$ cat src/rtl/dmac_pkg.sv
// Shared types and sizing helpers for the DMA burst scheduler.
// Holds the FSM state enum and the derived widths BPW, W_BPW, W_LEN.
package dmac_pkg;

    typedef enum logic [2:0] {
        IDLE,
        CALC,
        ISSUE,
        DRAIN,
        DONE
    } dmac_state_e;

    function automatic int bpw_f(input int w_d);
        return w_d / 8;
    endfunction

    // Wide enough to hold 2**w_bnd and MAX_BURST_LEN untruncated
    function automatic int w_len_f(input int w_blen, input int w_bnd);
        return ((w_blen > w_bnd) ? w_blen : w_bnd) + 1;
    endfunction

    localparam int DMAC_W_D        = 32;
    localparam int DMAC_W_BLEN     = 8;
    localparam int DMAC_W_BOUNDARY = 12;

    localparam int BPW   = bpw_f(DMAC_W_D);
    localparam int W_BPW = $clog2(BPW);
    localparam int W_LEN = w_len_f(DMAC_W_BLEN, DMAC_W_BOUNDARY);

endpackage

$ cat src/rtl/dmac_burst_scheduler_if.sv
// AXI address/response channels between the burst scheduler and the bus.
// master: AW/AR/bready driven, awready/arready/B/R observed. slave: reverse.
interface dmac_burst_scheduler_if #(
    parameter int W_EXT_A = 32,
    parameter int W_BLEN  = 8
);
    logic               awvalid;
    logic               awready;
    logic [W_EXT_A-1:0] awaddr;
    logic [W_BLEN-1:0]  awlen;
    logic               bvalid;
    logic               bready;
    logic               arvalid;
    logic               arready;
    logic [W_EXT_A-1:0] araddr;
    logic [W_BLEN-1:0]  arlen;
    logic               rvalid;
    logic               rready;
    logic               rlast;

    modport master (
        output awvalid, awaddr, awlen,
        input  awready,
        input  bvalid,
        output bready,
        output arvalid, araddr, arlen,
        input  arready,
        input  rvalid, rready, rlast
    );

    modport slave (
        input  awvalid, awaddr, awlen,
        output awready,
        output bvalid,
        input  bready,
        input  arvalid, araddr, arlen,
        output arready,
        output rvalid, rready, rlast
    );
endinterface

$ cat src/rtl/dmac_burst_len_calc.sv
// Burst length = min(remaining, MAX_BURST_LEN, words to next boundary).
// Ports: cur_addr (byte, word aligned), remaining (words) -> len (beats).
module dmac_burst_len_calc
    import dmac_pkg::*;
#(
    parameter int W_D           = 32,
    parameter int W_EXT_A       = 32,
    parameter int W_BOUNDARY_A  = 12,
    parameter int W_BLEN        = 8,
    parameter int MAX_BURST_LEN = 256,
    parameter int W_SIZE        = 32
) (
    input  logic [W_EXT_A-1:0] cur_addr,
    input  logic [W_SIZE-1:0]  remaining,
    output logic [w_len_f(W_BLEN, W_BOUNDARY_A)-1:0] len
);
    localparam int NBW = $clog2(bpw_f(W_D));
    localparam int LW  = w_len_f(W_BLEN, W_BOUNDARY_A);
    localparam int CW  = (W_SIZE > LW) ? W_SIZE : LW;

    logic [LW-1:0] span;
    logic [LW-1:0] offs;
    logic [LW-1:0] to_bnd;
    logic [LW-1:0] rem_c;
    logic [CW-1:0] rem_x;

    assign span   = LW'(1) << W_BOUNDARY_A;
    assign offs   = LW'(cur_addr[W_BOUNDARY_A-1:0]);
    assign to_bnd = (span - offs) >> NBW;
    assign rem_x  = CW'(remaining);

    assign rem_c = (rem_x > CW'(MAX_BURST_LEN)) ?
                   LW'(MAX_BURST_LEN) : LW'(rem_x);

    assign len = (rem_c < to_bnd) ? rem_c : to_bnd;

endmodule

$ cat src/rtl/dmac_burst_scheduler.sv
// Splits one DMA request into boundary-safe AXI bursts, caps bursts in
// flight and pulses done_valid when the last burst completes.
// Ports: ACLK/ARESETN, req_* command, done_* status, bus (AW/B/AR/R).
// Optional DMAC_BURST_SCHED_PERF_EN adds perf_bursts/perf_busy_cycles.
module dmac_burst_scheduler
    import dmac_pkg::*;
#(
    parameter int W_D             = 32,
    parameter int W_EXT_A         = 32,
    parameter int W_BOUNDARY_A    = 12,
    parameter int W_BLEN          = 8,
    parameter int MAX_BURST_LEN   = 256,
    parameter int W_SIZE          = 32,
    parameter int MAX_OUTSTANDING = 4
) (
    input  logic               ACLK,
    input  logic               ARESETN,
    input  logic               req_valid,
    output logic               req_ready,
    input  logic               req_write,
    input  logic [W_EXT_A-1:0] req_addr,
    input  logic [W_SIZE-1:0]  req_size,
    output logic               done_valid,
    output logic               done_write,
    dmac_burst_scheduler_if.master bus
`ifdef DMAC_BURST_SCHED_PERF_EN
    ,
    output logic [31:0]        perf_bursts,
    output logic [31:0]        perf_busy_cycles
`endif
);
    localparam int NBW = $clog2(bpw_f(W_D));
    localparam int LW  = w_len_f(W_BLEN, W_BOUNDARY_A);
    localparam int OW  = $clog2(MAX_OUTSTANDING + 1);

    dmac_state_e        state;
    dmac_state_e        nxt;
    logic [W_EXT_A-1:0] cur_addr;
    logic [W_SIZE-1:0]  remaining;
    logic               wr;
    logic               wr_nxt;
    logic [OW-1:0]      outst;
    logic [OW-1:0]      outst_nxt;
    logic [LW-1:0]      len;
    logic               hs;
    logic               cmp;
    logic               active;
    logic               load;

    logic               awvalid_q;
    logic               arvalid_q;
    logic [W_EXT_A-1:0] awaddr_q;
    logic [W_EXT_A-1:0] araddr_q;
    logic [W_BLEN-1:0]  awlen_q;
    logic [W_BLEN-1:0]  arlen_q;
    logic               bready_q;
    logic               req_ready_q;
    logic               done_valid_q;
    logic               done_write_q;

    dmac_burst_len_calc #(
        .W_D           (W_D),
        .W_EXT_A       (W_EXT_A),
        .W_BOUNDARY_A  (W_BOUNDARY_A),
        .W_BLEN        (W_BLEN),
        .MAX_BURST_LEN (MAX_BURST_LEN),
        .W_SIZE        (W_SIZE)
    ) u_len (
        .cur_addr  (cur_addr),
        .remaining (remaining),
        .len       (len)
    );

    assign bus.awvalid = awvalid_q;
    assign bus.awaddr  = awaddr_q;
    assign bus.awlen   = awlen_q;
    assign bus.arvalid = arvalid_q;
    assign bus.araddr  = araddr_q;
    assign bus.arlen   = arlen_q;
    assign bus.bready  = bready_q;
    assign req_ready   = req_ready_q;
    assign done_valid  = done_valid_q;
    assign done_write  = done_write_q;

    assign active = (state != IDLE) && (state != DONE);

    assign hs = (state == ISSUE) &&
                (wr ? (awvalid_q && bus.awready)
                    : (arvalid_q && bus.arready));

    // R completions only count against a read request
    assign cmp = (bus.bvalid && bready_q) ||
                 (active && !wr && bus.rvalid &&
                  bus.rready && bus.rlast);

    // Completion at zero is dropped; issue+completion cancel out
    always_comb begin
        outst_nxt = outst;
        if (hs && !(cmp && outst != '0)) begin
            outst_nxt = outst + OW'(1);
        end else if (!hs && cmp && outst != '0) begin
            outst_nxt = outst - OW'(1);
        end
    end

    always_comb begin
        nxt = state;
        unique case (state)
            IDLE:  if (req_valid) nxt = CALC;
            CALC: begin
                if (remaining == '0) begin
                    nxt = DRAIN;
                end else if (outst < OW'(MAX_OUTSTANDING)) begin
                    nxt = ISSUE;
                end
            end
            ISSUE: if (hs) nxt = CALC;
            DRAIN: if (outst_nxt == '0) nxt = DONE;
            DONE:  nxt = IDLE;
            default: nxt = IDLE;
        endcase
    end

    assign wr_nxt = (state == IDLE && req_valid) ? req_write : wr;
    assign load   = (nxt == ISSUE) && (state != ISSUE);

    always_ff @(posedge ACLK or negedge ARESETN) begin
        if (!ARESETN) begin
            state <= IDLE;
        end else begin
            state <= nxt;
        end
    end

    always_ff @(posedge ACLK or negedge ARESETN) begin
        if (!ARESETN) begin
            cur_addr  <= '0;
            remaining <= '0;
            wr        <= 1'b0;
            outst     <= '0;
        end else begin
            outst <= outst_nxt;
            if (state == IDLE && req_valid) begin
                cur_addr  <= (req_addr >> NBW) << NBW;
                remaining <= req_size;
                wr        <= req_write;
            end else if (hs) begin
                cur_addr  <= cur_addr + (W_EXT_A'(len) << NBW);
                remaining <= remaining - W_SIZE'(len);
            end
        end
    end

    always_ff @(posedge ACLK or negedge ARESETN) begin
        if (!ARESETN) begin
            awvalid_q    <= 1'b0;
            arvalid_q    <= 1'b0;
            awaddr_q     <= '0;
            araddr_q     <= '0;
            awlen_q      <= '0;
            arlen_q      <= '0;
            bready_q     <= 1'b0;
            req_ready_q  <= 1'b1;
            done_valid_q <= 1'b0;
            done_write_q <= 1'b0;
        end else begin
            awvalid_q    <= (nxt == ISSUE) && wr;
            arvalid_q    <= (nxt == ISSUE) && !wr;
            bready_q     <= wr_nxt &&
                            (nxt inside {CALC, ISSUE, DRAIN});
            req_ready_q  <= (nxt == IDLE);
            done_valid_q <= (nxt == DONE);
            done_write_q <= (nxt == DONE) && wr;
            if (load && wr) begin
                awaddr_q <= cur_addr;
                awlen_q  <= W_BLEN'(len - LW'(1));
            end
            if (load && !wr) begin
                araddr_q <= cur_addr;
                arlen_q  <= W_BLEN'(len - LW'(1));
            end
        end
    end

`ifdef DMAC_BURST_SCHED_PERF_EN
    always_ff @(posedge ACLK or negedge ARESETN) begin
        if (!ARESETN) begin
            perf_bursts      <= '0;
            perf_busy_cycles <= '0;
        end else begin
            if (hs) perf_bursts <= perf_bursts + 32'd1;
            if (state != IDLE) begin
                perf_busy_cycles <= perf_busy_cycles + 32'd1;
            end
        end
    end
`endif

endmodule

$ cat src/flat_wrapper.sv
// flat-port wrapper written by rule: the top's interface ports become plain ports
module dmac_burst_scheduler_flat import dmac_pkg::*;
#(
    parameter int W_D             = 32,
    parameter int W_EXT_A         = 32,
    parameter int W_BOUNDARY_A    = 12,
    parameter int W_BLEN          = 8,
    parameter int MAX_BURST_LEN   = 256,
    parameter int W_SIZE          = 32,
    parameter int MAX_OUTSTANDING = 4
)
  (ACLK, ARESETN, req_valid, req_ready, req_write, req_addr, req_size, done_valid, done_write, bus_awvalid, bus_awaddr, bus_awlen, bus_awready, bus_bvalid, bus_bready, bus_arvalid, bus_araddr, bus_arlen, bus_arready, bus_rvalid, bus_rready, bus_rlast);
  dmac_burst_scheduler_if #(.W_EXT_A(W_EXT_A), .W_BLEN(W_BLEN)) bus_i ();
  input  logic ACLK;
  input  logic ARESETN;
  input  logic req_valid;
  output logic req_ready;
  input  logic req_write;
  input  logic [W_EXT_A-1:0] req_addr;
  input  logic [W_SIZE-1:0] req_size;
  output logic done_valid;
  output logic done_write;
  output wire logic [$bits(bus_i.awvalid)-1:0] bus_awvalid;
  output wire logic [$bits(bus_i.awaddr)-1:0] bus_awaddr;
  output wire logic [$bits(bus_i.awlen)-1:0] bus_awlen;
  input wire logic [$bits(bus_i.awready)-1:0] bus_awready;
  input wire logic [$bits(bus_i.bvalid)-1:0] bus_bvalid;
  output wire logic [$bits(bus_i.bready)-1:0] bus_bready;
  output wire logic [$bits(bus_i.arvalid)-1:0] bus_arvalid;
  output wire logic [$bits(bus_i.araddr)-1:0] bus_araddr;
  output wire logic [$bits(bus_i.arlen)-1:0] bus_arlen;
  input wire logic [$bits(bus_i.arready)-1:0] bus_arready;
  input wire logic [$bits(bus_i.rvalid)-1:0] bus_rvalid;
  input wire logic [$bits(bus_i.rready)-1:0] bus_rready;
  input wire logic [$bits(bus_i.rlast)-1:0] bus_rlast;
  assign bus_awvalid = bus_i.awvalid;
  assign bus_awaddr = bus_i.awaddr;
  assign bus_awlen = bus_i.awlen;
  assign bus_i.awready = bus_awready;
  assign bus_i.bvalid = bus_bvalid;
  assign bus_bready = bus_i.bready;
  assign bus_arvalid = bus_i.arvalid;
  assign bus_araddr = bus_i.araddr;
  assign bus_arlen = bus_i.arlen;
  assign bus_i.arready = bus_arready;
  assign bus_i.rvalid = bus_rvalid;
  assign bus_i.rready = bus_rready;
  assign bus_i.rlast = bus_rlast;
  dmac_burst_scheduler #(.W_D(W_D), .W_EXT_A(W_EXT_A), .W_BOUNDARY_A(W_BOUNDARY_A), .W_BLEN(W_BLEN), .MAX_BURST_LEN(MAX_BURST_LEN), .W_SIZE(W_SIZE), .MAX_OUTSTANDING(MAX_OUTSTANDING)) u_core (.ACLK(ACLK), .ARESETN(ARESETN), .req_valid(req_valid), .req_ready(req_ready), .req_write(req_write), .req_addr(req_addr), .req_size(req_size), .done_valid(done_valid), .done_write(done_write), .bus(bus_i));
endmodule
$ cat config.mk
export PLATFORM = ihp-sg13g2
export DESIGN_NAME = dmac_burst_scheduler_flat
export DESIGN_NICKNAME = d
export VERILOG_FILES = /design/src/rtl/dmac_pkg.sv /design/src/rtl/dmac_burst_scheduler_if.sv /design/src/rtl/dmac_burst_len_calc.sv /design/src/rtl/dmac_burst_scheduler.sv /design/src/flat_wrapper.sv
export SDC_FILE = /design/constraint.sdc
export NUM_CORES = 1
export LEC_CHECK = 0
export BUFFER_PORTS_ARGS = -buffer_cell sg13g2_buf_2
export CAP_MARGIN = 10
export CORE_ASPECT_RATIO = 1.5
export CORE_MARGIN = 22
export CORE_UTILIZATION = 40
export DETAILED_ROUTE_END_ITERATION = 8
export HOLD_SLACK_MARGIN = 0.08
export PLACE_DENSITY = 0.59
export SYNTH_ARGS = -nofsm -noshare
export SYNTH_HDL_FRONTEND = slang
export SYNTH_SLANG_ARGS = --single-unit
$ cat constraint.sdc
create_clock -name ACLK -period 6.6 [get_ports ACLK]
set_input_delay 1.65 -clock ACLK [delete_from_list [all_inputs] [get_ports ACLK]]
set_output_delay 1.65 -clock ACLK [all_outputs]
set_load 0.05 [all_outputs]
---- After elaboration in Yosys (flattened, before gate mapping) ----
Cells that the tools add are included.
storage, ports and cells
  input bits .............................. 74
  register bits after elaboration ......... 157
operators by class
  reduce and logical (&&, ||, !) cells .... 33
  $lt $le $gt $ge ......................... 3
  equal/unequal tests ..................... 9
  muxes and demuxes ....................... 16
  add/subtract/negate cells ............... 6
operators with widths
  kind                                                   count
  2-to-1 mux 32 bit                                      4
  adder 32 x 15 -> 32 bit                                1
  > comparator 32 x 9 -> 1 bit, second input constant    1
  zero test 32 bit                                       1
  subtractor 32 x 13 -> 32 bit                           1
  2-to-1 mux 13 bit                                      2
  logical AND 1 bit                                      21
  2-to-1 mux 3 bit                                       7
  less-than comparator 13 x 11 -> 1 bit                  1
  subtractor 13 x 12 -> 13 bit, first input constant     1
  equality test 3 x 2 -> 1 bit, second input constant    4
  one-hot mux 3 bit (4 select lines)                     1
  zero test 3 bit                                        3
  nonzero test 3 bit                                     3
  subtractor 8 x 1 -> 8 bit, second input constant       1
  equality test 3 x 1 -> 1 bit, second input constant    2
  adder 3 x 1 -> 3 bit, second input constant            1
  equality test 3 bit, second input constant             1
  zero test 1 bit                                        3
  less-than comparator 3 bit, second input constant      1
  inequality test 3 x 2 -> 1 bit, second input constant  1
  inequality test 3 bit, second input constant           1
  subtractor 3 x 1 -> 3 bit, second input constant       1
  2-to-1 mux 1 bit                                       2
  2 further kinds                                        2

---- Longest topological paths before layout ----
Gate-level depths: netlist of run 1.
  word-level depth ........................ 17
  mapped depth ............................ 18
  mapped depth without buffers ............ 13

---- Hierarchy ----
Synthesis of run 1 repeated with hierarchy kept, for this count alone.
second synthesis, totals
  cells, all modules ...................... 1026
  area, all modules ....................... 16600.8 um^2
by module, submodules not included
  module                instances  cells each  area each (um^2)
  dmac_burst_scheduler  1          888         15138.4
  dmac_burst_len_calc   1          138         1462.3

---- Least setup slack after synthesis of run 1 ----
Ideal clock, no wire load.
  path type ............................... input -> register
  start ................................... input port bus_arready
  end ..................................... register u_core.araddr_q[20], in the netlist u_core.bus.araddr[20]
  required time ........................... 6.477 ns
  path slack .............................. 2.951 ns
  data arrival time ....................... 3.526 ns
  library setup time ...................... 0.123 ns
  cell stages on the path ................. 16
  path buffers ............................ 4
  path through ............................ nand2_1 o21ai_1 and2_1 buf_2 and2_1 buf_1 a221oi_1 nor4_1 a21oi_1 a21oi_1 nor2b_1 nor2b_1 nor2b_1 buf_4 buf_2 mux2_1
on the way
  longest elaborated chain between the ends .. 14
  elaborated cells between the ends (all ways) .. 16
  those cells by class .................... 1 x eq/ne; 6 x mux; 9 x reduce/logical
RTL lines
  item                                  line                         text
  start, declared                       flat_wrapper.sv:32           input wire logic [$bits(bus_i.arready)-1:0] bus_arready;
  logical AND 1 bit *                   dmac_burst_scheduler.sv:89   : (arvalid_q && bus.arready));
  2-to-1 mux 1 bit *                    dmac_burst_scheduler.sv:88   (wr ? (awvalid_q && bus.awready)
  logical AND 1 bit *                   dmac_burst_scheduler.sv:87   assign hs = (state == ISSUE) &&
  zero test 1 bit                       dmac_burst_scheduler.sv:101  end else if (!hs && cmp && outst != '0) begin
  logical AND 1 bit (2 in a row)        dmac_burst_scheduler.sv:101
  2-to-1 mux 3 bit                      dmac_burst_scheduler.sv:101
  2-to-1 mux 3 bit *                    dmac_burst_scheduler.sv:99   if (hs && !(cmp && outst != '0)) begin
  named net u_core.outst_nxt[2]         dmac_burst_scheduler.sv:43   logic [OW-1:0] outst_nxt;
  zero test 3 bit *                     dmac_burst_scheduler.sv:118  DRAIN: if (outst_nxt == '0) nxt = DONE;
  2-to-1 mux 3 bit *                    dmac_burst_scheduler.sv:118
  one-hot mux 3 bit (4 select lines) *  dmac_burst_scheduler.sv:108  unique case (state)
  equality test 3 x 2 -> 1 bit *        dmac_burst_scheduler.sv:125  assign load = (nxt == ISSUE) && (state != ISSUE);
  logical AND 1 bit *                   dmac_burst_scheduler.sv:125
  logical AND 1 bit *                   dmac_burst_scheduler.sv:178  if (load && !wr) begin
  end signal, assigned                  dmac_burst_scheduler.sv:179  araddr_q <= cur_addr;
  end, declared                         dmac_burst_scheduler.sv:53   logic [W_EXT_A-1:0] araddr_q;
Mark *: on every way through the listed nets, which the timed path passes. The rest lies on a longest branch.
A chain may end at the register's enable or synchronous reset.

---- Final worst setup path of run 1 ----
  start ................................... input port bus_rvalid
  end ..................................... register u_core.araddr_q[11], in the netlist u_core.bus.araddr[11]
on the way
  longest elaborated chain between the ends .. 14
  elaborated cells between the ends (all ways) .. 17
  those cells by class .................... 1 x eq/ne; 4 x mux; 12 x reduce/logical
RTL lines
  item                                                          line                                                     text
  start, declared                                               flat_wrapper.sv:33                                       input wire logic [$bits(bus_i.rvalid)-1:0] bus_rvalid;
  logical AND 1 bit * (2 in a row)                              dmac_burst_scheduler.sv:93                               (active && !wr && bus.rvalid &&
  logical AND 1 bit *                                           dmac_burst_scheduler.sv:94                               bus.rready && bus.rlast);
  logical OR 1 bit *                                            dmac_burst_scheduler.sv:92                               assign cmp = (bus.bvalid && bready_q) ||
  logical AND 1 bit (on tied branches)                          dmac_burst_scheduler.sv:101, dmac_burst_scheduler.sv:99
  logical AND 1 bit / zero test 1 bit (equally long branches)   dmac_burst_scheduler.sv:101, dmac_burst_scheduler.sv:99
  2-to-1 mux 3 bit / logical AND 1 bit (equally long branches)  dmac_burst_scheduler.sv:101, dmac_burst_scheduler.sv:99
  2-to-1 mux 3 bit *                                            dmac_burst_scheduler.sv:99
  named net u_core.outst_nxt[2]                                 dmac_burst_scheduler.sv:43
  zero test 3 bit *                                             dmac_burst_scheduler.sv:118
  2-to-1 mux 3 bit *                                            dmac_burst_scheduler.sv:118
  one-hot mux 3 bit (4 select lines) *                          dmac_burst_scheduler.sv:108
  equality test 3 x 2 -> 1 bit *                                dmac_burst_scheduler.sv:125
  logical AND 1 bit *                                           dmac_burst_scheduler.sv:125
  logical AND 1 bit *                                           dmac_burst_scheduler.sv:178
Marks and branches as above.

==> out/qor.txt, run 1 <==
STA
------------------------------------------------------------------------------
Tmin final ......................................................     4.059 ns
Slew @ Worst Pin ................................................    0.6130 ns
Final critical-path setup slack .................................     2.541 ns
Final period utilization ........................................       61.49%
Achievable Freq .................................................    246.4 MHz
Post-route setup TNS ............................................         0 ns
Max-fanout violation count ......................................            1
Hold Fails Final Rpt ............................................            0
Worst clock skew on the final layout ............................  0.008928 ns
Setup repair after global routing missed its margin .............        false
Slew Limit Headroom .............................................       75.55%
Count of pins over their slew limit .............................            0
Final setup fails ...............................................            0
Fin Hold WS .....................................................    0.2827 ns

FLOORPLAN
------------------------------------------------------------------------------
Total Die Area ..................................................  0.05727 mm²
Rows ............................................................           62
Number of well-tap cells placed .................................            0
Area inside the core boundary ...................................  0.03712 mm²
Die height ......................................................     282.3 µm
Top-Level Pins ..................................................          160
Width of the die ................................................     202.9 µm
Effective utilization at floorplan ..............................       40.80%

ROUTE
------------------------------------------------------------------------------
Total routed wirelength .........................................     34.04 mm
Antenna-violating nets left .....................................            0
Via density per instance ........................................        6.233
Detail Route Metal3 WL ..........................................     14.72 mm
Routed Metal2 length ............................................     18.52 mm
Number of detailed-route iterations in the first pass ...........            4
Via total after detailed routing ................................         7031
Per-cell routed wire length .....................................     30.17 µm
Number of design rule violations left after detail routing ......            0
Sum of Metal4 wire segment lengths after detailed routing .......       789 µm
DRC violation total after the first TritonRoute iteration .......          466

SETUP PATH
------------------------------------------------------------------------------
Kind of capture point of the worst setup path ...................         flop
Setup crit start kind ...........................................    input pin
Critical path start-end classification ..........................    in -> reg
Number of logic stages on the critical path including buffering .           16
Slowest cell on crit path ....................................... sg13g2_buf_1
Most numerous cell on the critical path ......................... sg13g2_nor2b_1
Depth of the most critical reg-to-reg path ......................           14
Worst reg2reg setup slack .......................................      3.34 ns
Critical path's top delay family ................................ simple AND/OR/NAND/NOR gates
Maximum cell stage delay along the critical path ................      0.29 ns
Required time worst endpoint ....................................      6.85 ns
Arrival time of data at the critical path endpoint ..............      4.31 ns
Cell-by-cell trace of the critical path ......................... buf_2 -> nor2b_1 -> nand4_1 -> and2_1 -> nor3_1 -> nand2b_1 -> a221oi_1 -> nor4_1 -> a21oi_1 -> a21oi_1 -> nor2b_1 -> nor2b_1 -> nor2b_1 -> buf_1 -> buf_1 -> mux2_1
Crit Path Max Fanout ............................................            8
Crit path buf inv count .........................................            3

FINAL LAYOUT
------------------------------------------------------------------------------
Ant. Diodes .....................................................            0
Share of layout cells above drive strength 1 ....................       19.59%
Utilization after layout ........................................       48.55%
Fin nets ........................................................         1194
Area Growth Syn to Fin ..........................................       19.00%
Cell Count, Final, Fillers Out ..................................         1128
Most common library cell in the layout ignoring fill and taps ... sg13g2_buf_2
Final std cell area, no fill ....................................  0.01802 mm²
Commonest cells after routing, fill and taps aside .............. 153 x sg13g2_buf_2, 150 x sg13g2_dfrbpq_1, 90 x sg13g2_o21ai_1

CTS
------------------------------------------------------------------------------
# clock sinks ...................................................          150
TritonCTS clock tree ............................................        built
Root Buffer Master .............................................. sg13g2_buf_8
Deepest level of the CTS H-tree .................................            5
Clock transition at the registers of the reported paths .........      0.03 ns
Total CTS buffers ...............................................           49
Clock insertion delay at the later pin of the skew report .......      0.38 ns
Number of buffers on the longest clock path .....................            3
Number of gates resized after cts ...............................            0
Buffers inserted during post-CTS setup optimization .............            0
Hold buffer count at cts ........................................            0

GLOBAL ROUTING
------------------------------------------------------------------------------
Initial antenna violation count .................................            0
Via count of the first global-routing pass ......................         7311
Maximum number of pins on one net before global-route repair ....           17
Wire length of the first global-routing pass ....................     51.83 mm
Total routing resource utilization after global routing .........       7.957%
Remaining global-route overflow .................................            0

YOSYS
------------------------------------------------------------------------------
YS warnings .....................................................            1
Share of the yosys chip area belonging to registers .............       48.53%
Mapped Cells ....................................................          910
Synthesized cell area ...........................................  0.01514 mm²
Synthesized area per cell .......................................    16.64 µm²
Flops & latches, synth ..........................................          150
Cell variety after synth ........................................           36

POWER AND IR DROP
------------------------------------------------------------------------------
Pwr Total .......................................................     4.682 mW
Reported leakage power ..........................................      1299 nW
Power density over the cells .................................... 259.8 mW/mm²
Max IR drop VDD .................................................     3.177 mV

PLACEMENT
------------------------------------------------------------------------------
Post-detailed-placement cell area ...............................  0.01646 mm²
Placed wire-length estimate .....................................     26.77 mm
Placer congestion estimate ......................................       0.5351
Pre-CTS setup slack .............................................     2.150 ns
Cell total after placement ......................................         1069
I/O Buffers .....................................................          153

RUN STATUS
------------------------------------------------------------------------------
Violated checks ................................................. max-fanout violations
Status .......................................................... finished, violations left

JOB
------------------------------------------------------------------------------
Max cap viols ...................................................            0

MIN PATH
------------------------------------------------------------------------------
Cell count of the worst hold path ...............................            2
Min-delay worst type ............................................   reg -> reg

[worst reg2reg max path, stage by stage, from the launching register on]
cell and delay [ns]:
sg13g2_dfrbpq_1 0.20, sg13g2_nor4_2 0.21, sg13g2_nand4_1 0.30, sg13g2_nor4_1 0.52
sg13g2_o21ai_1 0.11, sg13g2_a22oi_1 0.14, sg13g2_a21oi_2 0.14, sg13g2_nor2_2 0.19
sg13g2_buf_1 0.22, sg13g2_nor2_2 0.12, sg13g2_nor4_2 0.30, sg13g2_buf_1 0.24
sg13g2_nand4_1 0.20, sg13g2_xor2_1 0.14, sg13g2_o21ai_1 0.09
[cells in the mapped netlist]
master	n	area, µm²
sg13g2_a221oi_1	15	217.7
sg13g2_mux2_1	68	1234
sg13g2_nor3_1	26	235.9
sg13g2_nor4_1	11	119.8
sg13g2_nand3_1	31	281.2
sg13g2_and3_1	9	114.3
sg13g2_and3_2	1	12.70
sg13g2_dfrbpq_1	150	7348
sg13g2_buf_2	12	108.9
sg13g2_nand2_1	82	595.1
sg13g2_inv_1	42	228.6
sg13g2_nor4_2	6	130.6
sg13g2_nor3_2	5	81.65
sg13g2_or2_1	10	90.72
sg13g2_nand4_1	11	119.8
sg13g2_o21ai_1	90	816.5
sg13g2_or4_1	2	29.03
sg13g2_tielo	1	7.258
sg13g2_nand3b_1	8	101.6
sg13g2_and2_1	21	190.5
sg13g2_xnor2_1	19	275.8
sg13g2_or3_1	7	88.91
sg13g2_a21o_1	24	304.8
sg13g2_a21o_2	1	14.52
sg13g2_buf_1	62	450.0
sg13g2_nor2_1	54	391.9
sg13g2_xor2_1	16	232.2
sg13g2_and4_1	3	43.55
sg13g2_a21oi_2	3	43.55
sg13g2_nand2b_1	11	99.79
sg13g2_nor2b_1	9	81.65
sg13g2_buf_8	2	47.17
sg13g2_a21oi_1	49	444.5
sg13g2_buf_4	8	116.1
sg13g2_nor2_2	3	32.66
sg13g2_a22oi_1	38	412.2
[sequential cells by signal, indices dropped and copies added (netlist names), 2 cells and up]
name / flops
u_core.bus.araddr: 30
u_core.bus.arlen: 8
u_core.bus.awaddr: 30
u_core.bus.awlen: 8
u_core.cur_addr: 30
u_core.outst: 3
u_core.remaining: 32
u_core.state: 2
[kinds of logic after synthesis]
kind of cell | after synthesis | share of synthesized area, %
compound gates | 220 | 14.88
xor+xnor | 35 | 3.355
buf+inv | 126 | 6.278
flops | 150 | 48.53
mux | 68 | 8.147
other cells | 1 | 0.04793
simple gates | 310 | 18.76
[area by class of cell]
cell class / count / area [µm²]
sequential: 150 / 7348
timing repair buffer: 240 / 2019
clock buffer: 49 / 1504
clock inverter: 10 / 54.43
fill: 2196 / 19100
tie: 4 / 29.03
multi-input combinational: 633 / 6838
inverter: 42 / 228.6
[where the power goes]
group	switching, mW	internal, mW	total (mW)
Clock	0.324	0.723	1.05
Sequential	0.211	1.79	2.00
Combinational	1.02	0.617	1.63
Total	1.55	3.13	4.68
[routing by layer]
layer   up-vias  GRT usage [%]  part of all wire [%]
Metal4        4              0                   2.3
Metal2     3174          20.51                    54
Metal1     3731              -                     -
Metal3      122          12.22                    43
Metal5        -              0                 0.026
[final timing paths]
path                                       start                    end
max in group asynchronous                ARESETN      u_core.done_write
min in group asynchronous                ARESETN   u_core.remaining[29]
setup / recovery                      bus_rvalid  u_core.bus.araddr[11]
hold reg to reg            u_core.bus.awaddr[16]  u_core.bus.awaddr[16]
setup reg to reg            u_core.remaining[17]   u_core.remaining[25]
hold / removal             u_core.bus.awaddr[16]  u_core.bus.awaddr[16]
(Power assumes the default switching activity.)
==> run 2: changes to the inputs <==
Clock period 6.6 ns to 4.25 ns, I/O delays scaled along.
==> out/qor.txt, run 2 (same netlist as run 1, synthesis figures left out) <==
STA
----------------------------------------------------------------------------
Achievable Freq ...............................................    302.6 MHz
Count of pins over their slew limit ...........................            0   unchanged
Worst clock skew on the final layout ..........................  0.008861 ns   -0.00006645 ns
Slew @ Worst Pin ..............................................    0.5178 ns   -0.09526 ns
Final period utilization ......................................       77.76%
Final setup fails .............................................            0   unchanged
Setup repair after global routing missed its margin ...........        false
Slew Limit Headroom ...........................................       79.35%   +3.8 points
Max-fanout violation count ....................................            1   unchanged
Hold Fails Final Rpt ..........................................            0   unchanged
Post-route setup TNS ..........................................         0 ns   unchanged
Tmin final ....................................................     3.305 ns

FLOORPLAN
----------------------------------------------------------------------------
Width of the die ..............................................     202.9 µm   unchanged
Top-Level Pins ................................................          160   unchanged
Area inside the core boundary .................................  0.03712 mm²   unchanged
Rows ..........................................................           62   unchanged
Number of well-tap cells placed ...............................            0   unchanged
Total Die Area ................................................  0.05727 mm²   unchanged
Die height ....................................................     282.3 µm   unchanged
Effective utilization at floorplan ............................       40.80%   unchanged

GLOBAL ROUTING
----------------------------------------------------------------------------
Total routing resource utilization after global routing .......       7.933%   -0.024 points
Maximum number of pins on one net before global-route repair ..           17   unchanged
Via count of the first global-routing pass ....................         7417   +1.4%
Initial antenna violation count ...............................            0   unchanged
Remaining global-route overflow ...............................            0   unchanged
Wire length of the first global-routing pass ..................     52.10 mm   +0.53%

POWER AND IR DROP
----------------------------------------------------------------------------
Share of power burned in combinational logic ..................        35.0%   about the same
Power density over the cells .................................. 402.0 mW/mm²   +55%
Power Internal ................................................     4.863 mW   +55%
Reported leakage power ........................................      1298 nW   about the same
Share of total power in the clock network .....................        22.3%   about the same
Max IR drop VDD ...............................................     8.692 mV   +170%
Switching portion of total power ..............................       33.01%   -0.15 points
Reg power frac ................................................        42.8%   about the same
Switching Power ...............................................     2.397 mW   +54%

CTS
----------------------------------------------------------------------------
Total CTS buffers .............................................           49   unchanged
# clock sinks .................................................          150   unchanged
Clock insertion delay at the later pin of the skew report .....      0.37 ns   about the same
Deepest level of the CTS H-tree ...............................            5   unchanged
TritonCTS clock tree ..........................................        built
Number of buffers on the longest clock path ...................            3   unchanged
Clock transition at the registers of the reported paths .......      0.02 ns   about the same
Root Buffer Master ............................................ sg13g2_buf_8
Number of gates resized after cts .............................            0   unchanged
Hold buffer count at cts ......................................            0   unchanged
Buffers inserted during post-CTS setup optimization ...........            0   unchanged

FINAL LAYOUT
----------------------------------------------------------------------------
Area Growth Syn to Fin ........................................       19.28%
Cell Count, Final, Fillers Out ................................         1132   +0.35%
Fill cell total of the finished layout ........................         2192   -0.18%
Ant. Diodes ...................................................            0   unchanged
Sequential cell area .......................................... 0.007348 mm²   unchanged
Share of layout cells above drive strength 1 ..................       19.88%   +0.28 points
Max FFs per register ..........................................           32   unchanged
Area occupied by multi-input gates ............................ 0.006838 mm²   unchanged
Fin nets ......................................................         1198   +0.34%
Final std cell area, no fill ..................................  0.01806 mm²   +0.23%
Most common library cell in the layout ignoring fill and taps . sg13g2_buf_2
Largest Register .............................................. u_core.remaining
Commonest cells after routing, fill and taps aside ............ 156 x sg13g2_buf_2, 150 x sg13g2_dfrbpq_1, 90 x sg13g2_o21ai_1

SETUP PATH
----------------------------------------------------------------------------
Critical path start-end classification ........................   reg -> reg
Worst reg2reg setup slack .....................................      0.95 ns   -2.39 ns
Reg2reg end ................................................... u_core.remaining[30]
Setup crit start kind .........................................         flop
Depth of the most critical reg-to-reg path ....................           15   +1
Startpoint of the worst register-to-register path ............. u_core.remaining[17]
Crit Path Max Fanout ..........................................            8   unchanged
Kind of capture point of the worst setup path .................         flop
Arrival time of data at the critical path endpoint ............      3.54 ns   -0.77 ns
Required time worst endpoint ..................................      4.49 ns   -2.36 ns

RUN STATUS
----------------------------------------------------------------------------
Status ........................................................ finished, violations left
Violated checks ............................................... max-fanout violations

ROUTE
----------------------------------------------------------------------------
DRC violation total after the first TritonRoute iteration .....          372   -20%
Total routed wirelength .......................................     34.04 mm   about the same
Number of design rule violations left after detail routing ....            0   unchanged
Via density per instance ......................................        6.282   +0.78%
Antenna-violating nets left ...................................            0   unchanged
Per-cell routed wire length ...................................     30.07 µm   -0.33%
Via total after detailed routing ..............................         7111   +1.1%
Number of detailed-route iterations in the first pass .........            4   unchanged

JOB
----------------------------------------------------------------------------
Max cap viols .................................................            0   unchanged

PLACEMENT
----------------------------------------------------------------------------
Placer congestion estimate ....................................       0.5348   about the same
I/O Buffers ...................................................          153   unchanged
Post-detailed-placement cell area .............................  0.01651 mm²   +0.25%
Placed wire-length estimate ...................................     26.70 mm   -0.25%
Cell total after placement ....................................         1073   +0.37%

MIN PATH
----------------------------------------------------------------------------
Cell count of the worst hold path .............................            2   unchanged
Destination of the worst hold path ............................ u_core.bus.awaddr[7]
Min-delay worst type ..........................................   reg -> reg
Critical hold path startpoint ................................. u_core.bus.awaddr[7]

run 2: changes by cell type in the layout (fill, tap and decap cells not counted):
| cell | before | now |
|---|---|---|
| sg13g2_buf_4 | 0 | 1 |
| sg13g2_buf_2 | 153 | 156 |
run 2: worst max path at each step:
stage	end	start	slack (ns)
6_report	u_core.remaining[30]	u_core.remaining[17]	0.95
3_5_place_dp	u_core.bus.araddr[4]	bus_rvalid	0.59
2_1_floorplan	u_core.bus.araddr[20]	bus_arready	1.19
4_1_cts	u_core.remaining[30]	u_core.cur_addr[4]	0.93
3_3_place_gp	u_core.bus.araddr[4]	bus_arready	0.64
5_1_grt	u_core.remaining[30]	u_core.remaining[17]	0.57
run 2: metrics by stage:
step	power (mW)	worst slack [ns]	hold slack, ns	utilization, %
6_report	7.262	0.9452	0.2816	48.66
5_1_grt	7.656	0.5652	0.2963	48.66
4_1_cts	7.321	0.9268	0.2857	48.66
3_5_place_dp	5.684	0.5904	0.2767	44.46
3_3_place_gp	5.659	0.6423	0.2718	44.46
2_1_floorplan	4.983	1.189	0.2700	-
run 2: per-layer routing:
layer   GRT usage [%]  vias up  routed length [µm]
Metal2          19.86     3273               18010
Metal1              -     3727                   -
Metal3          12.39      111               15000
Metal5              0        -                   0
Metal4         0.3218        0                1032
run 2: final cells by class:
cell class | instances | share of cell area (%)
Sequential cell | 150 | 40.68
Multi-Input combinational cell | 633 | 37.86
Timing Repair Buffer | 244 | 11.41
Clock buffer | 49 | 8.327
Inverter | 42 | 1.266
Clock inverter | 10 | 0.3013
Tie cell | 4 | 0.1607
run 2: power groups by stage:
stage / registers [mW] / clock network, mW / logic (mW)
after detailed placement: 3.13 / 0 / 2.56
final: 3.11 / 1.62 / 2.54
after global routing: 3.18 / 1.70 / 2.78
after floorplan: 3.48 / 0 / 1.50
after CTS: 3.12 / 1.63 / 2.57
after global placement: 3.12 / 0 / 2.54
run 2: worst max-delay path: stages, from the launching register on:
cell	delay, ns
sg13g2_dfrbpq_1	0.20
sg13g2_nor4_2	0.22
sg13g2_nand4_1	0.32
sg13g2_or4_1	0.36
sg13g2_a221oi_1	0.23
sg13g2_a22oi_1	0.15
sg13g2_a21o_2	0.21
sg13g2_nor2_2	0.17
sg13g2_buf_1	0.24
sg13g2_nor2_2	0.13
sg13g2_nor4_2	0.18
sg13g2_buf_1	0.22
sg13g2_buf_1	0.16
sg13g2_nand4_1	0.18
sg13g2_xor2_1	0.13
sg13g2_o21ai_1	0.08
==> run 3: changes to the inputs <==
Settings changed: PLACE_DENSITY 0.59 to 0.61.
Clock period 4.25 ns to 2.7 ns, I/O delays scaled along.
==> out/qor.txt, run 3 (same netlist as run 1, synthesis figures left out) <==
FINAL LAYOUT
----------------------------------------------------------------------------
Share of layout cells above drive strength 1 ..................       21.90%   +2.0 points
Fin nets ......................................................         1290   +7.7%
Cell Count, Final, Fillers Out ................................         1224   +8.1%
Max FFs per register ..........................................           32   unchanged
Largest Register .............................................. u_core.remaining
Commonest cells after routing, fill and taps aside ............ 179 x sg13g2_buf_2, 150 x sg13g2_dfrbpq_1, 143 x sg13g2_buf_1
Most common library cell in the layout ignoring fill and taps . sg13g2_buf_2
Area Growth Syn to Fin ........................................       25.75%
Ant. Diodes ...................................................            0   unchanged
Utilization after layout ......................................       51.30%   +2.6 points

POWER AND IR DROP
----------------------------------------------------------------------------
Power density over the cells .................................. 624.0 mW/mm²   +55%
Max IR drop VDD ...............................................     4.244 mV   -51%
Reported leakage power ........................................      1244 nW   -4.2%

SETUP PATH
----------------------------------------------------------------------------
Crit Path Max Fanout ..........................................            7   -1
Cell-by-cell trace of the critical path ....................... nor4_2 -> nand4_1 -> or4_1 -> a221oi_1 -> a22oi_1 -> a21o_2 -> nor2_2 -> buf_8 -> nand3_1 -> a21oi_1 -> nor4_2 -> buf_2 -> buf_8 -> buf_4 -> nand3b_1 -> nand3_1 -> nand3_1
Setup crit start kind .........................................         flop
Kind of capture point of the worst setup path .................         flop
Slowest cell on crit path ..................................... sg13g2_or4_1
Depth of the most critical reg-to-reg path ....................           17   +2
Reg2reg end ................................................... u_core.remaining[23]
Required time worst endpoint ..................................      2.95 ns   -1.54 ns
Worst reg2reg setup slack .....................................      0.16 ns   -0.78 ns
Most numerous cell on the critical path ....................... sg13g2_nand3_1
Maximum cell stage delay along the critical path ..............      0.29 ns   -0.07 ns
Arrival time of data at the critical path endpoint ............      2.79 ns   -0.75 ns
Startpoint of the worst register-to-register path ............. u_core.remaining[17]
Critical path start-end classification ........................   reg -> reg

GLOBAL ROUTING
----------------------------------------------------------------------------
Total routing resource utilization after global routing .......       8.239%   +0.31 points
Initial antenna violation count ...............................            0   unchanged
Wire length of the first global-routing pass ..................     53.97 mm   +3.6%
Via count of the first global-routing pass ....................         7655   +3.2%
Maximum number of pins on one net before global-route repair ..           17   unchanged
Remaining global-route overflow ...............................            0   unchanged

ROUTE
----------------------------------------------------------------------------
Via total after detailed routing ..............................         7488   +5.3%
Antenna-violating nets left ...................................            0   unchanged
Via density per instance ......................................        6.118   -2.6%
Number of design rule violations left after detail routing ....            0   unchanged
Number of detailed-route iterations in the first pass .........            5   +1
Total routed wirelength .......................................     35.82 mm   +5.2%
Per-cell routed wire length ...................................     29.27 µm   -2.7%
DRC violation total after the first TritonRoute iteration .....          463   +24%

FLOORPLAN
----------------------------------------------------------------------------
Top-Level Pins ................................................          160   unchanged
Total Die Area ................................................  0.05727 mm²   unchanged
Number of well-tap cells placed ...............................            0   unchanged
Die height ....................................................     282.3 µm   unchanged
Rows ..........................................................           62   unchanged
Effective utilization at floorplan ............................       40.80%   unchanged
Area inside the core boundary .................................  0.03712 mm²   unchanged
Width of the die ..............................................     202.9 µm   unchanged

CTS
----------------------------------------------------------------------------
Total CTS buffers .............................................           49   unchanged
Number of buffers on the longest clock path ...................            3   unchanged
# clock sinks .................................................          150   unchanged
Root Buffer Master ............................................ sg13g2_buf_8
Hold buffer count at cts ......................................            0   unchanged
Clock insertion delay at the later pin of the skew report .....      0.37 ns   about the same
Clock transition at the registers of the reported paths .......      0.02 ns   about the same
TritonCTS clock tree ..........................................        built
Deepest level of the CTS H-tree ...............................            5   unchanged

STA
----------------------------------------------------------------------------
Final setup fails .............................................            0   unchanged
Post-route setup TNS ..........................................         0 ns   unchanged
Setup repair after global routing missed its margin ...........         true
Count of pins over their slew limit ...........................            0   unchanged
Tmin final ....................................................     2.539 ns   -0.7654 ns
Final period utilization ......................................       94.05%   +16 points
Hold Fails Final Rpt ..........................................            0   unchanged
Worst clock skew on the final layout ..........................  0.007384 ns   -0.001477 ns
Final critical-path setup slack ...............................    0.1606 ns   -0.7846 ns
Max-fanout violation count ....................................            1   unchanged
Slew @ Worst Pin ..............................................    0.2851 ns   -0.2326 ns
Slew Limit Headroom ...........................................       88.63%   +9.3 points
Achievable Freq ...............................................    393.8 MHz   +30%
Fin Hold WS ...................................................    0.2790 ns   -0.002535 ns

JOB
----------------------------------------------------------------------------
Max cap viols .................................................            0   unchanged

PLACEMENT
----------------------------------------------------------------------------
I/O Buffers ...................................................          153   unchanged
Cell total after placement ....................................         1149   +7.1%
Placer congestion estimate ....................................       0.5291   -1.1%
Pre-CTS setup slack ...........................................  -0.08999 ns   -0.6804 ns
Placed wire-length estimate ...................................     28.17 mm   +5.5%

MIN PATH
----------------------------------------------------------------------------
Critical hold path startpoint ................................. u_core.bus.awaddr[16]
Min-delay worst type ..........................................   reg -> reg
Destination of the worst hold path ............................ u_core.bus.awaddr[16]
Cell count of the worst hold path .............................            2   unchanged

RUN STATUS
----------------------------------------------------------------------------
Violated checks ............................................... max-fanout violations
Status ........................................................ finished, violations left

[run 3: cell count changes in the layout (fill, tap and decap cells not counted), sizes merged]
cell / before / now
buf: 293 / 385
[run 3: cell type report]
class                      instances  area, µm²
clock buffer                      49       1504
clock inverter                    10      54.43
fill                            2185      18080
inverter                          42      228.6
multi-input combinational        633       6880
sequential                       150       7348
tie                                4      29.03
timing repair buffer             336       2999
[run 3: repair_timing]
| item | in CTS | in global routing |
|---|---|---|
| resized for setup | 0 | 16 |
| setup buffers | 0 | 16 |
| setup endpoints to repair | 0 | 28 |
| hold endpoints to repair | 0 | 0 |
[run 3: how the worst max path moves through the flow]
stage,startpoint,to,slack [ns],depth (start not counted)
after floorplan,bus_arready,u_core.bus.araddr[20],0.03,16
after global placement,bus_rvalid,u_core.bus.araddr[27],-0.07,17
after detailed placement,bus_rvalid,u_core.bus.araddr[11],-0.09,17
after CTS,u_core.cur_addr[2],u_core.cur_addr[29],0.01,16
after global routing,u_core.remaining[17],u_core.cur_addr[10],-0.03,15
final,u_core.remaining[17],u_core.remaining[23],0.16,17
[run 3: per-stage QoR]
step           instance area [µm²]  power (mW)
6_report                     19040       11.88
5_1_grt                      19040       12.51
4_1_cts                      18850       11.87
3_5_place_dp                 17290       9.275
3_3_place_gp                 17290       9.210
2_1_floorplan                15170       7.843
[run 3: power breakdown]
part	internal [mW]	switching [mW]	total, mW
Sequential	4.37	0.479	4.85
Clock	1.77	0.792	2.56
Combinational	1.81	2.67	4.47
[run 3: critical path, delay by kind of cell, from the launching register on]
kind	cells	cell delay [ns]
and+or+nand+nor	9	1.15
buffers and inverters	4	0.39
DFF	1	0.20
AOI/OAI and AO/OA	4	0.69
[run 3: layer usage]
metal	vias up	part of all wire (%)	global-route usage, %	routed length (µm)
Metal1	3931	-	-	-
Metal3	141	42	12.49	15210
Metal2	3416	55	21.33	19600
Metal4	0	2.8	0.1303	1010
Metal5	-	0	0	0
